`src/rtl/scpu_ifetch.sv`:
```
// scpu_ifetch: instruction fetch stage for the single-cycle controller.
//
// Owns the program counter, fetches one instruction word per retire through
// a request/ready handshake, holds it stable for the execute stage and
// resolves the next PC from the controller's jump/branch decisions.
//
// Ports:
//   clk, rst_n           clock, asynchronous active-low reset
//   imem_req/imem_addr   fetch request and address (address == pc)
//   imem_rdata/ready     instruction word, accepted in the same cycle
//   inst/inst_valid      held instruction and its valid flag
//   OPcode/Fun3/Fun7     decode fields sliced from inst
//   pc/pc_plus4          current pc and its sequential successor
//   retire               execute stage consumed inst this cycle
//   Jump/Branch/BranchN  control-flow decisions from the controller
//   zero/imm/alu_res     ALU flag, immediate and jalr target
//   fetch_misalign       sticky flag: a computed next pc was not word-aligned
module scpu_ifetch #(
  parameter logic [31:0] RESET_PC = 32'h0000_0000
) (
  input  logic        clk,
  input  logic        rst_n,
  output logic        imem_req,
  output logic [31:0] imem_addr,
  input  logic [31:0] imem_rdata,
  input  logic        imem_ready,
  output logic [31:0] inst,
  output logic        inst_valid,
  output logic [6:0]  OPcode,
  output logic [2:0]  Fun3,
  output logic        Fun7,
  output logic [31:0] pc,
  output logic [31:0] pc_plus4,
  input  logic        retire,
  input  logic [1:0]  Jump,
  input  logic        Branch,
  input  logic        BranchN,
  input  logic        zero,
  input  logic [31:0] imm,
  input  logic [31:0] alu_res,
  output logic        fetch_misalign
);

  localparam logic [31:0] NOP = 32'h0000_0013;

  typedef enum logic [1:0] {
    FETCH = 2'd0,
    HOLD  = 2'd1,
    HALT  = 2'd2
  } state_t;

  state_t      state_reg;
  logic [31:0] pc_reg;
  logic [31:0] inst_reg;
  logic        inst_valid_reg;
  logic        misalign_reg;

  logic [31:0] pc_next;
  logic [31:0] pc_imm;
  logic        br_taken;

  // jalr always clears bit 0 of its target; bit 0 is otherwise unused here.
  logic unused_alu_bit0;
  assign unused_alu_bit0 = alu_res[0];

  // Next-pc resolution. jalr outranks jal, so Jump==2'b11 behaves as jalr;
  // with both branch kinds asserted, either satisfied condition takes it.
  always_comb begin
    pc_imm   = pc_reg + imm;
    br_taken = (Branch & zero) | (BranchN & ~zero);
    pc_next  = pc_reg + 32'd4;
    if (Jump[1]) begin
      pc_next = {alu_res[31:1], 1'b0};
    end else if (Jump[0] || br_taken) begin
      pc_next = pc_imm;
    end
  end

  always_ff @(posedge clk or negedge rst_n) begin
    if (!rst_n) begin
      state_reg      <= FETCH;
      pc_reg         <= RESET_PC;
      inst_reg       <= NOP;
      inst_valid_reg <= 1'b0;
      misalign_reg   <= 1'b0;
    end else begin
      case (state_reg)
        FETCH: begin
          if (imem_ready) begin
            inst_reg       <= imem_rdata;
            inst_valid_reg <= 1'b1;
            state_reg      <= HOLD;
          end
        end
        HOLD: begin
          if (retire) begin
            // The misaligned target is still loaded so it can be inspected.
            pc_reg         <= pc_next;
            inst_valid_reg <= 1'b0;
            if (pc_next[1:0] != 2'b00) begin
              state_reg    <= HALT;
              misalign_reg <= 1'b1;
            end else begin
              state_reg    <= FETCH;
            end
          end
        end
        HALT: begin
          inst_valid_reg <= 1'b0;
        end
        default: begin
          state_reg      <= HALT;
          inst_valid_reg <= 1'b0;
        end
      endcase
    end
  end

  assign imem_req       = (state_reg == FETCH);
  assign imem_addr      = pc_reg;
  assign pc             = pc_reg;
  assign pc_plus4       = pc_reg + 32'd4;
  assign inst           = inst_reg;
  assign inst_valid     = inst_valid_reg;
  assign OPcode         = inst_reg[6:0];
  assign Fun3           = inst_reg[14:12];
  assign Fun7           = inst_reg[30];
  assign fetch_misalign = misalign_reg;

endmodule

```
`config.mk`:
```
export PLATFORM = ihp-sg13g2
export DESIGN_NAME = scpu_ifetch
export DESIGN_NICKNAME = d
export VERILOG_FILES = /design/src/rtl/scpu_ifetch.sv
export SDC_FILE = /design/constraint.sdc
export NUM_CORES = 1
export LEC_CHECK = 0
export BUFFER_PORTS_ARGS = -buffer_cell sg13g2_buf_2
export CAP_MARGIN = 15
export CORE_ASPECT_RATIO = 0.8
export CORE_MARGIN = 17
export CORE_UTILIZATION = 40
export CTS_CLUSTER_SIZE = 4
export DETAILED_ROUTE_END_ITERATION = 6
export GPL_ROUTABILITY_DRIVEN = 0
export PLACE_DENSITY = 0.66
export SYNTH_ARGS = -nofsm -noshare
export SYNTH_HDL_FRONTEND = slang
export SYNTH_SLANG_ARGS = --single-unit
```
`constraint.sdc`:
```
create_clock -name clk -period 2.77 [get_ports clk]
set_input_delay 0.554 -clock clk [delete_from_list [all_inputs] [get_ports clk]]
set_output_delay 0.554 -clock clk [all_outputs]
set_load 0.01 [all_outputs]
```
Word level (Yosys, flattened, before mapping)
Index checks and enable logic that the tools add are counted. W data, S select, Z words.

Add/sub/neg operators: 2. Equality and inequality tests: 4. Multiplexer cells: 9. Bitwise operators: 5. Reductions and logical operators: 8.

Operators with widths (number): $mux W32 (2); $add A32 B3 Y32 const B (1); $add A32 B32 Y32 (1); $mux W2 (3); $pmux W2 S3 (1); $reduce_and A2 Y1 (3); $reduce_and A3 Y1 (2); $and A1 B1 Y1 (2); $eq A2 B1 Y1 const B (1); $eq A2 B2 Y1 const B (1); $logic_not A2 Y1 (1); $mux W1 (2); $ne A2 B1 Y1 const B (1); $ne A2 B2 Y1 const B (1); $not A1 Y1 (2); $pmux W1 S2 (1); $reduce_bool A2 Y1 (1); $logic_or A1 B1 Y1 (1); $or A1 B1 Y1 (1).

Flip-flop bits (word level): 68. Input bits: 105. Output and inout bits: 142. Word-level logic and storage cells: 33.

Depth between registers and ports, before layout
Gate-level depths: netlist of run 1.

Word-level depth: 10. Depth in mapped cells: 15. Mapped depth without buffers: 11.

Worst setup path after synthesis of run 1
No wires, ideal clock.

Path type: register to output. Start: register pc_reg[4], in the netlist imem_addr[4]. End: output port pc_plus4[31]. Arrival time: 1754 ps. Data required time: 2216 ps. Setup slack: 462 ps. Stages on the path, launching flop included: 13. Path buffers: 4. Cells stage by stage: dfrbpq_1 > buf_8 > and4_1 > buf_4 > nand4_1 > buf_4 > nor4_2 > nand2_2 > nor3_2 > and3_1 > buf_8 > nand3_1 > xnor2_1.

Longest elaborated chain between the ends: 1.

Ends and longest elaborated chain: start, declared (line 53) `logic [31:0] pc_reg;`; start signal, assigned (line 98) `pc_reg <= pc_next;`; $add A32 B3 Y32 (line 122) `assign pc_plus4 = pc_reg + 32'd4;`; end, declared (line 33) `output logic [31:0] pc_plus4,`.

No other way between the ends.

Final worst setup path of run 1
Start: register pc_reg[3], in the netlist imem_addr[3]. End: output port pc_plus4[31].

Same word-level chain as after synthesis.

==> flow_summary.toml, run 1 <==
[yosys]
ys.flop_type = "dfrbpq_1"
netlist-cell-type-count = 39
synth_xor_area_share_pct = 8.979
syn_avg_cell_area_sq_um = 13.41
synth_area_sq_mm = 0.01067
yosysSeqAreaShare_pct = 31.22
synth_nets = 901
synth-seq-cells = 68
synth_top_area_share_pct = 31.22
synth_mux_area_share_pct = 6.309
synthTopCellsByArea = "dfrbpq_1, xnor2_1, mux2_1, o21ai_1, buf_1"
synth_comb_area_leader = "simple AND/OR/NAND/NOR gates"
synth-simple-area-share_pct = 25.66
synth_cells = 796
synth_compound_area_share_pct = 16.59
synth_warnings = 1
synth.largest_area_cell = "dfrbpq_1"

[layout]
post-route-util_pct = 51.12
antenna_cells = 0
drive_gt1_share_pct = 27.26
stdcell_area_sq_mm = 0.01336
area_growth_pct = 25.20
nNetsFinal = 1144
stdcell_count = 1049

[clock_tree]
htreeDepth = 4
cts_buffers = 17
hold_buffers = 0
cts_root_buf = "buf_8"
clkTransAtPathRegs_ns = 0.03
cts.sinks = 68
clk_latency_ns = 0.30
cts_tree = "done"
clock_path_buffers = 2

[drt]
vias_per_cell = 5.859
drtAntennaViolNets = 0
wirelength_um = 28560
drt_iter0_drc = 318
wl_per_cell_um = 27.23
num_vias = 6146
firstDrtPassIters = 4
drc = 0

[worst_setup_path]
reg2reg_slack_ns = 0.43
startpoint = "imem_addr[3]"
arrival_ns = 2.01
rr_startpoint = "imem_addr[11]"
r2r_cells = 13
reg2reg_to = "imem_addr[30]"
crit_path_cell_trace = "and4_1 > nand4_1 > buf_4 > nor4_2 > nand2_2 > nor3_2 > and3_2 > nand3_1 > xnor2_1 > buf_2"
start_kind = "register"
cp_slowest_stage_delay_ns = 0.23
crit_buf_inv = 2
cp_data_required_time_ns = 2.22
cp_top_family = "simple AND/OR/NAND/NOR gates"
crit_fanout = 6
slowest_stage = "dfrbpq_1"
crit_type = "reg -> out"
endpoint_kind = "output pin"

[global_route]
gr-usage-all-layers_pct = 9.533
antenna_found_initial = 0
grt_pass1_wl_um = 43810
grt.overflow.total = 0
grt_pass1_vias = 6247
grt_max_degree = 17

[hold_path]
min_path_cells = 1
hp-class = "reg -> reg"
min_to = "fetch_misalign"
hp-start = "fetch_misalign"

[placement]
placed_cells = 1012
numPortBuffers = 245
post_dp_cell_area_sq_mm = 0.01248
post-dp-hpwl_um = 23720

[power_and_ir_drop]
seqPwrFrac_pct = 35.1
clkPwrFrac_pct = 20.0
sw_frac_of_total_pct = 33.92
vdd_ir_drop_max_mv = 6.585
pwr-share-comb_pct = 44.8
pwr_density_cell_mw_per_mm2 = 466.1
cellLeakagePower_nw = 871.5
power.switching_w = 0.002112
p_int_w = 0.004114

[status]
violations = "max-fanout violations"
status = "complete, but fails checks"

[timing]
finalSetupViolations = 0
fin_setup_tns_ns = 0
tightest_slew_ns = 0.3295
hold_viol_final = 0
skew_ns = 0.01224
fmax_mhz = 389.7
relSlewSlack_pct = 86.86
post-route-min-period_ns = 2.566
drv_fanout = 1
period_share_pct = 92.65
slew_viol_final = 0
rsz0062_at_grt = "no"
whs_ns = 0.2843

[floorplan]
die_y_um = 180.1
n_tap_cell = 0
num_io_pins = 247
core_sq_mm = 0.02613
start_util_pct = 40.83
die_w_um = 216.6
fp-row-count = 38
dieArea_sq_mm = 0.03901

[flow_run]
maxCapViolCount = 0
worst max-delay path by stage:
stage / endpoint / slack [ns] / cells after the start
after CTS: pc_plus4[31] / 0.06 / 10
after detailed placement: pc_plus4[31] / 0.13 / 9
after global routing: pc_plus4[31] / 0.03 / 10
final: pc_plus4[31] / 0.20 / 10
after floorplan: pc_plus4[31] / 0.46 / 12
after global placement: pc_plus4[31] / 0.16 / 9
layout make-up:
class	count	area [sq um]
Fill cell	1592	12770
Clock buffer	17	749.3
Inverter	33	181.4
Sequential cell	68	3331
Multi-Input combinational cell	583	6140
Timing Repair Buffer	336	2892
Clock inverter	12	65.32
layout by cell type (no fill, tap or decap), types with 8 or more instances in the layout:
| master | instances |
|---|---|
| nand4_1 | 13 |
| nand2_1 | 61 |
| a221oi_1 | 15 |
| inv_1 | 44 |
| xor2_1 | 20 |
| nand3_1 | 27 |
| xnor2_1 | 46 |
| nor2_1 | 72 |
| a21oi_1 | 47 |
| buf_1 | 89 |
| nand3b_1 | 8 |
| buf_2 | 246 |
| mux2_1 | 36 |
| o21ai_1 | 72 |
| a22oi_1 | 24 |
| dfrbpq_1 | 68 |
| or2_1 | 13 |
| buf_16 | 16 |
| nand2b_1 | 19 |
| a21o_1 | 11 |
| and2_1 | 23 |
| nor3_1 | 30 |
| nor4_1 | 13 |
repair_timing:
item / CTS / global route
gates resized for setup: 0 / 1
setup buffers: 3 / 5
setup endpoints to repair: 3 / 2
pin swaps: 3 / 2
metal layers:
metal	wire length (um)	vias up	GRT usage (%)
Metal5	3	-	0
Metal4	509	2	0
Metal3	13070	99	15.82
Metal2	14980	2808	23.10
Metal1	-	3237	-
Yosys cell counts, types with 5 or more instances:
cell type   n
nand3b_1    8
buf_2      10
buf_8       7
nand2b_1   19
a21o_1     11
a21oi_1    47
nor3_1     30
nand4_1    13
and2_1     23
a21oi_2     5
nor3_2      5
a221oi_1   15
nand2_1    61
buf_4      10
buf_1      85
mux2_1     36
nor2_1     72
or2_1      13
xor2_1     20
xnor2_1    46
inv_1      32
or3_1       5
dfrbpq_1   68
nand3_1    27
o21ai_1    72
a22oi_1    24
nor4_1     13
stage by stage:
stage                     total power [W]  setup WS, ns
after floorplan                  0.004018        0.4618
after global placement           0.004965        0.1577
after detailed placement         0.004998        0.1301
after CTS                        0.006274       0.06070
after global routing             0.006608       0.02811
final                            0.006227        0.2036
worst reg2reg max path, stage by stage, from the launching register on:
cell and delay, ns:
dfrbpq_1 0.19, buf_1 0.14, buf_1 0.16, a22oi_1 0.16, o21ai_1 0.11, a221oi_1 0.18, nand3b_1 0.16, o21ai_1 0.28
a22oi_1 0.15, nor3_2 0.16, o21ai_1 0.16, xnor2_1 0.14, nor4_1 0.14, nand3b_1 0.10
cell families (layout without fill, tap and decap cells):
| logic type | Yosys count | count (layout) |
|---|---|---|
| and+or+nand+nor | 306 | 306 |
| xor gates and xnor gates | 66 | 66 |
| DFF | 68 | 68 |
| AOI/OAI and AO/OA | 174 | 174 |
| buffers and inverters | 145 | 398 |
| muxes | 37 | 37 |
power by group through the flow:
stage	combinational, W	sequential [W]	clock, W
2_1_floorplan	0.00182	0.00220	0
3_3_place_gp	0.00278	0.00219	0
3_5_place_dp	0.00280	0.00220	0
4_1_cts	0.00281	0.00219	0.00127
5_1_grt	0.00306	0.00224	0.00131
6_report	0.00279	0.00219	0.00125
No activity file was read; power rests on OpenSTA's default activity.
==> run 2: changes to the inputs <==
--- a/config.mk
+++ b/config.mk
@@ -10,9 +10,10 @@
 export CORE_ASPECT_RATIO = 0.8
 export CORE_MARGIN = 17
-export CORE_UTILIZATION = 40
+export CORE_UTILIZATION = 35
 export CTS_CLUSTER_SIZE = 4
 export DETAILED_ROUTE_END_ITERATION = 6
 export GPL_ROUTABILITY_DRIVEN = 0
-export PLACE_DENSITY = 0.66
+export HOLD_SLACK_MARGIN = 0.12
+export PLACE_DENSITY = 0.59
 export SYNTH_ARGS = -nofsm -noshare
 export SYNTH_HDL_FRONTEND = slang
==> constraint.sdc (replaced) <==
create_clock -name clk -period 2.77 [get_ports clk]
set_input_delay 0.1385 -clock clk [delete_from_list [all_inputs] [get_ports clk]]
set_output_delay 0.1385 -clock clk [all_outputs]
set_load 0.01 [all_outputs]
==> run 2 against run 1 <==
  * Die area is 12% higher
  * Hold slack worse by 0.14 ns
  * The flow still finishes with violations (max-fanout violations)
  * Register-to-register slack worse by 0.07 ns
  * Clock skew is 0.0013 ns lower
  * Global-route usage is 0.39 points lower
==> flow_summary.toml, run 2 (synthesis results as in run 1) <==
[worst_setup_path]
endpoint_kind = "output pin"
start_kind = "register"
crit_path_cell_trace = "buf_1 > nand4_1 > nor4_2 > nand2_2 > nor3_2 > and3_1 > nand3_1 > xnor2_1 > buf_2"
cp_data_required_time_ns = 2.63
crit_type = "reg -> out"
arrival_ns = 2.37
cp_slowest_stage_delay_ns = 0.31
slowest_stage = "nand4_1"
crit_fanout = 7

[placement]
post-dp-hpwl_um = 24720
placed_cells = 1006
post_dp_cell_area_sq_mm = 0.01243
numPortBuffers = 245
post-place-ws_ns = 0.3766

[timing]
tightest_slew_ns = 0.4420
skew_ns = 0.01090
relSlewSlack_pct = 82.37
slew_viol_final = 0
period_share_pct = 90.51
fmax_mhz = 398.9
drv_fanout = 1
rsz0062_at_grt = "no"
post-route-min-period_ns = 2.507
hold_viol_final = 0
fin_setup_tns_ns = 0
setup_slack_ns = 0.2630
finalSetupViolations = 0

[clock_tree]
cts_tree = "done"
htreeDepth = 4
clk_latency_ns = 0.30
cts.sinks = 68
clkTransAtPathRegs_ns = 0.03
clock_path_buffers = 2
cts_buffers = 17
cts_root_buf = "buf_8"

[global_route]
grt_pass1_wl_um = 46240
antenna_found_initial = 0
grt_pass1_vias = 6661
grt_max_degree = 17
gr-usage-all-layers_pct = 9.145
grt.overflow.total = 0

[status]
violations = "max-fanout violations"
status = "complete, but fails checks"

[layout]
stdcell_area_sq_mm = 0.01428
drive_gt1_share_pct = 25.87
area_growth_pct = 33.79
most-common-layout-cells = "buf_2, buf_1, nor2_1, o21ai_1, dfrbpq_1"
stdcell_count = 1098
nNetsFinal = 1193
final_common_cell = "buf_2"
antenna_cells = 0

[drt]
num_vias = 6364
drc = 0
wl_per_cell_um = 27.90
drtAntennaViolNets = 0
drt_iter0_drc = 322
wirelength_um = 30640
vias_per_cell = 5.796
firstDrtPassIters = 4

[floorplan]
num_io_pins = 247
n_tap_cell = 0
fp-row-count = 40
dieArea_sq_mm = 0.04359
start_util_pct = 36.21
die_w_um = 229.2
die_y_um = 190.2
core_sq_mm = 0.02947

[power_and_ir_drop]
cellLeakagePower_nw = 1041
vdd_ir_drop_max_mv = 9.811
pwr_density_cell_mw_per_mm2 = 443.4

[hold_path]
hp-class = "in -> reg"

[flow_run]
maxCapViolCount = 0
run 2: cell types whose count changed in the layout (fill, tap and decap cells not counted):
cell,delta
dlygate4sd3_1,+62
buf_1,-12
and3_1,+1
and3_2,-1
buf_2,-1
run 2: power breakdown:
group / internal [W] / total (W) / switching (W)
registers: 0.00194 / 0.00222 / 0.000281
clock network: 0.000876 / 0.00125 / 0.000377
logic: 0.00135 / 0.00286 / 0.00151
run 2: path summary, 6_finish.rpt:
check / from / endpoint / slack (ns) / cells past startpoint
setup / recovery: imem_addr[14] / pc_plus4[31] / 0.26 / 9
hold / removal: alu_res[20] / imem_addr[20] / 0.15 / 4
setup reg to reg: imem_addr[0] / imem_addr[30] / 0.36 / 11
hold reg to reg: fetch_misalign / fetch_misalign / 0.28 / 1
max in group asynchronous: rst_n / imem_addr[13] / 1.67 / 4
min in group asynchronous: rst_n / inst[14] / 0.49 / 2
run 2: timing repair:
| action | CTS | global route |
|---|---|---|
| hold endpoints to repair | 63 | 0 |
| endpoints found under the setup margin | 0 | 1 |
| setup buffers | 0 | 1 |
| gates resized for setup | 0 | 0 |
| hold buffers | 62 | 0 |
run 2: stage by stage:
stage	utilization [%]	hold WS [ns]	power, W
6_report	48.45	0.1492	0.006330
5_1_grt	48.45	0.1747	0.006719
4_1_cts	48.40	0.1322	0.006359
3_5_place_dp	42.20	0.2751	0.005020
3_3_place_gp	42.20	0.2741	0.004991
2_1_floorplan	-	0.2198	0.004018
run 2: worst max-delay path: cells and delay by family (launching register included):
family                 cells  cell delay, ns
AND/OR/NAND/NOR            6            1.38
buffers and inverters      2            0.31
flip-flops                 1            0.24
XOR/XNOR                   1            0.14
run 2: cell type report:
cell class	instances	area, sq um
Multi-Input combinational cell	583	6140
Clock inverter	12	65.32
Clock buffer	17	749.3
Sequential cell	68	3331
Timing Repair Buffer	385	3808
Fill cell	1797	15190
Inverter	33	181.4
run 2: per-layer routing:
metal / wire length, um / vias up / track usage, %
Metal5: 0 / - / 0
Metal4: 502 / 0 / 0.04953
Metal3: 13900 / 77 / 15.31
Metal2: 16240 / 2949 / 21.83
Metal1: - / 3338 / -
==> run 3: changes to the inputs <==
- CTS_BUF_LIST: not set -> sg13g2_buf_2 sg13g2_buf_4 sg13g2_buf_8
==> run 3 against run 2 <==
  * The run still ends with max-fanout violations unresolved
  * Cell count is 1.9% lower
  * Via count is 1.1% lower
  * Die area stayed put
  * Global-route usage is 0.14 points lower
  * Worst setup slack better by 0.058 ns
  * Combinational power hardly changed
  * Largest cell class unchanged
==> flow_summary.toml, run 3 (synthesis results as in run 1) <==
[timing]
setup_slack_ns = 0.3209
slew_viol_final = 0
post-route-min-period_ns = 2.449
fin_setup_tns_ns = 0
fmax_mhz = 408.3
rsz0062_at_grt = "no"
whs_ns = 0.1336
skew_ns = 0.008403
hold_viol_final = 0
drv_fanout = 1
relSlewSlack_pct = 81.69
tightest_slew_ns = 0.4592
finalSetupViolations = 0
period_share_pct = 88.42

[global_route]
grt_pass1_wl_um = 45490
gr-usage-all-layers_pct = 9.008
use_metal3_pct = 15.22
gr-max-usage-layer = "Metal2"
grtUsagemetal4_pct = 0
grt.overflow.total = 0
grt_max_degree = 17
grt_pass1_vias = 6524
antenna_found_initial = 0
use_metal2_pct = 21.38

[floorplan]
num_io_pins = 247
start_util_pct = 36.21
dieArea_sq_mm = 0.04359
core_sq_mm = 0.02947
fp-row-count = 40
n_tap_cell = 0
die_y_um = 190.2
die_w_um = 229.2

[placement]
post-place-ws_ns = 0.3766
post-dp-hpwl_um = 24720
numPortBuffers = 245
placed_cells = 1006

[worst_setup_path]
cp_slowest_stage_delay_ns = 0.29
arrival_ns = 2.31
worst-path-stages = 9
cp_data_required_time_ns = 2.63
endpoint_kind = "output pin"
crit_end = "pc_plus4[31]"
crit_fanout = 6
r2r_cells = 11
reg2reg_to = "imem_addr[30]"
crit_path_cell_trace = "and4_1 > nand4_1 > nor4_2 > nand2_2 > nor3_2 > and3_1 > nand3_1 > xnor2_1 > buf_2"
rr_startpoint = "imem_addr[0]"
startpoint = "imem_addr[3]"
cp_top_family = "simple AND/OR/NAND/NOR gates"
reg2reg_slack_ns = 0.34
crit_buf_inv = 1
slowest_stage = "nand4_1"
start_kind = "register"
crit_type = "reg -> out"

[clock_tree]
htreeDepth = 4
cts.sinks = 68
cts_buffers = 17
cts_resized = 0
cts_root_buf = "buf_8"
clkTransAtPathRegs_ns = 0.03
cts_tree = "done"
clk_latency_ns = 0.23
hold_buffers = 40
clock_path_buffers = 2
cts_setup_buffers = 0

[layout]
most-common-layout-cells = "buf_2, buf_1, nor2_1, o21ai_1, dfrbpq_1"
final_common_cell = "buf_2"
stdcell_count = 1077
antenna_cells = 0
nNetsFinal = 1172
area_growth_pct = 27.33
fillers = 1840
drive_gt1_share_pct = 26.28

[flow_run]
maxCapViolCount = 0

[power_and_ir_drop]
vdd_ir_drop_max_mv = 6.197
cellLeakagePower_nw = 1067
power_w = 0.005819
pwr_density_cell_mw_per_mm2 = 428.3

[drt]
wl_metal4_um = 541
drt_iter0_drc = 362
drc = 0
num_vias = 6294
wl_metal3_um = 13870
wl_per_cell_um = 28.10
firstDrtPassIters = 5
vias_per_cell = 5.844
drt-metal2-wl_um = 15860
drtAntennaViolNets = 0
wirelength_um = 30260

[status]
status = "complete, but fails checks"
violations = "max-fanout violations"

[hold_path]
min_path_cells = 3
hp-class = "in -> reg"
-- run 3: cell types whose count changed in the layout (fill, tap and decap cells not counted) --
cell and change:
buf_16 -16, dlygate4sd3_1 -20, buf_4 -1, buf_8 +16
-- run 3: how the worst min path moves through the flow --
stage,start,endpoint,slack [ns]
global route,retire,state_reg[0],0.13
finish,alu_res[18],imem_addr[18],0.13
global placement,inst[4],inst[4],0.27
CTS,alu_res[10],imem_addr[10],0.12
detailed placement,fetch_misalign,fetch_misalign,0.28
floorplan,imem_rdata[0],inst[0],0.22
-- run 3: power breakdown --
group	switching [W]	internal (W)
registers	0.000279	0.00194
clock network	0.000308	0.000459
logic	0.00151	0.00133
-- run 3: metal layers --
metal   vias to the layer above  part of all wire [%]
Metal5                        -                     0
Metal4                        0                   1.8
Metal3                       89                    46
Metal2                     2912                    52
Metal1                     3293                     -
-- run 3: area by class of cell --
cell class                      count  area (sq um)  area share, %
Multi-Input combinational cell    583          6140          45.19
Timing Repair Buffer              364          3467          25.52
Sequential cell                    68          3331          24.52
Clock buffer                       17         401.0          2.951
Inverter                           33         181.4          1.335
Clock inverter                     12         65.32         0.4808
-- run 3: tightest hold or removal path, stage by stage --
cell      delay [ns]
buf_2           0.06
a221oi_1        0.06
nand3b_1        0.04
-- run 3: metrics by stage --
stage               utilization, %  area (sq um)
floorplan                        -         10670
global placement             42.20         12430
detailed placement           42.20         12430
CTS                          46.00         13550
global route                 46.11         13590
finish                       46.11         13590
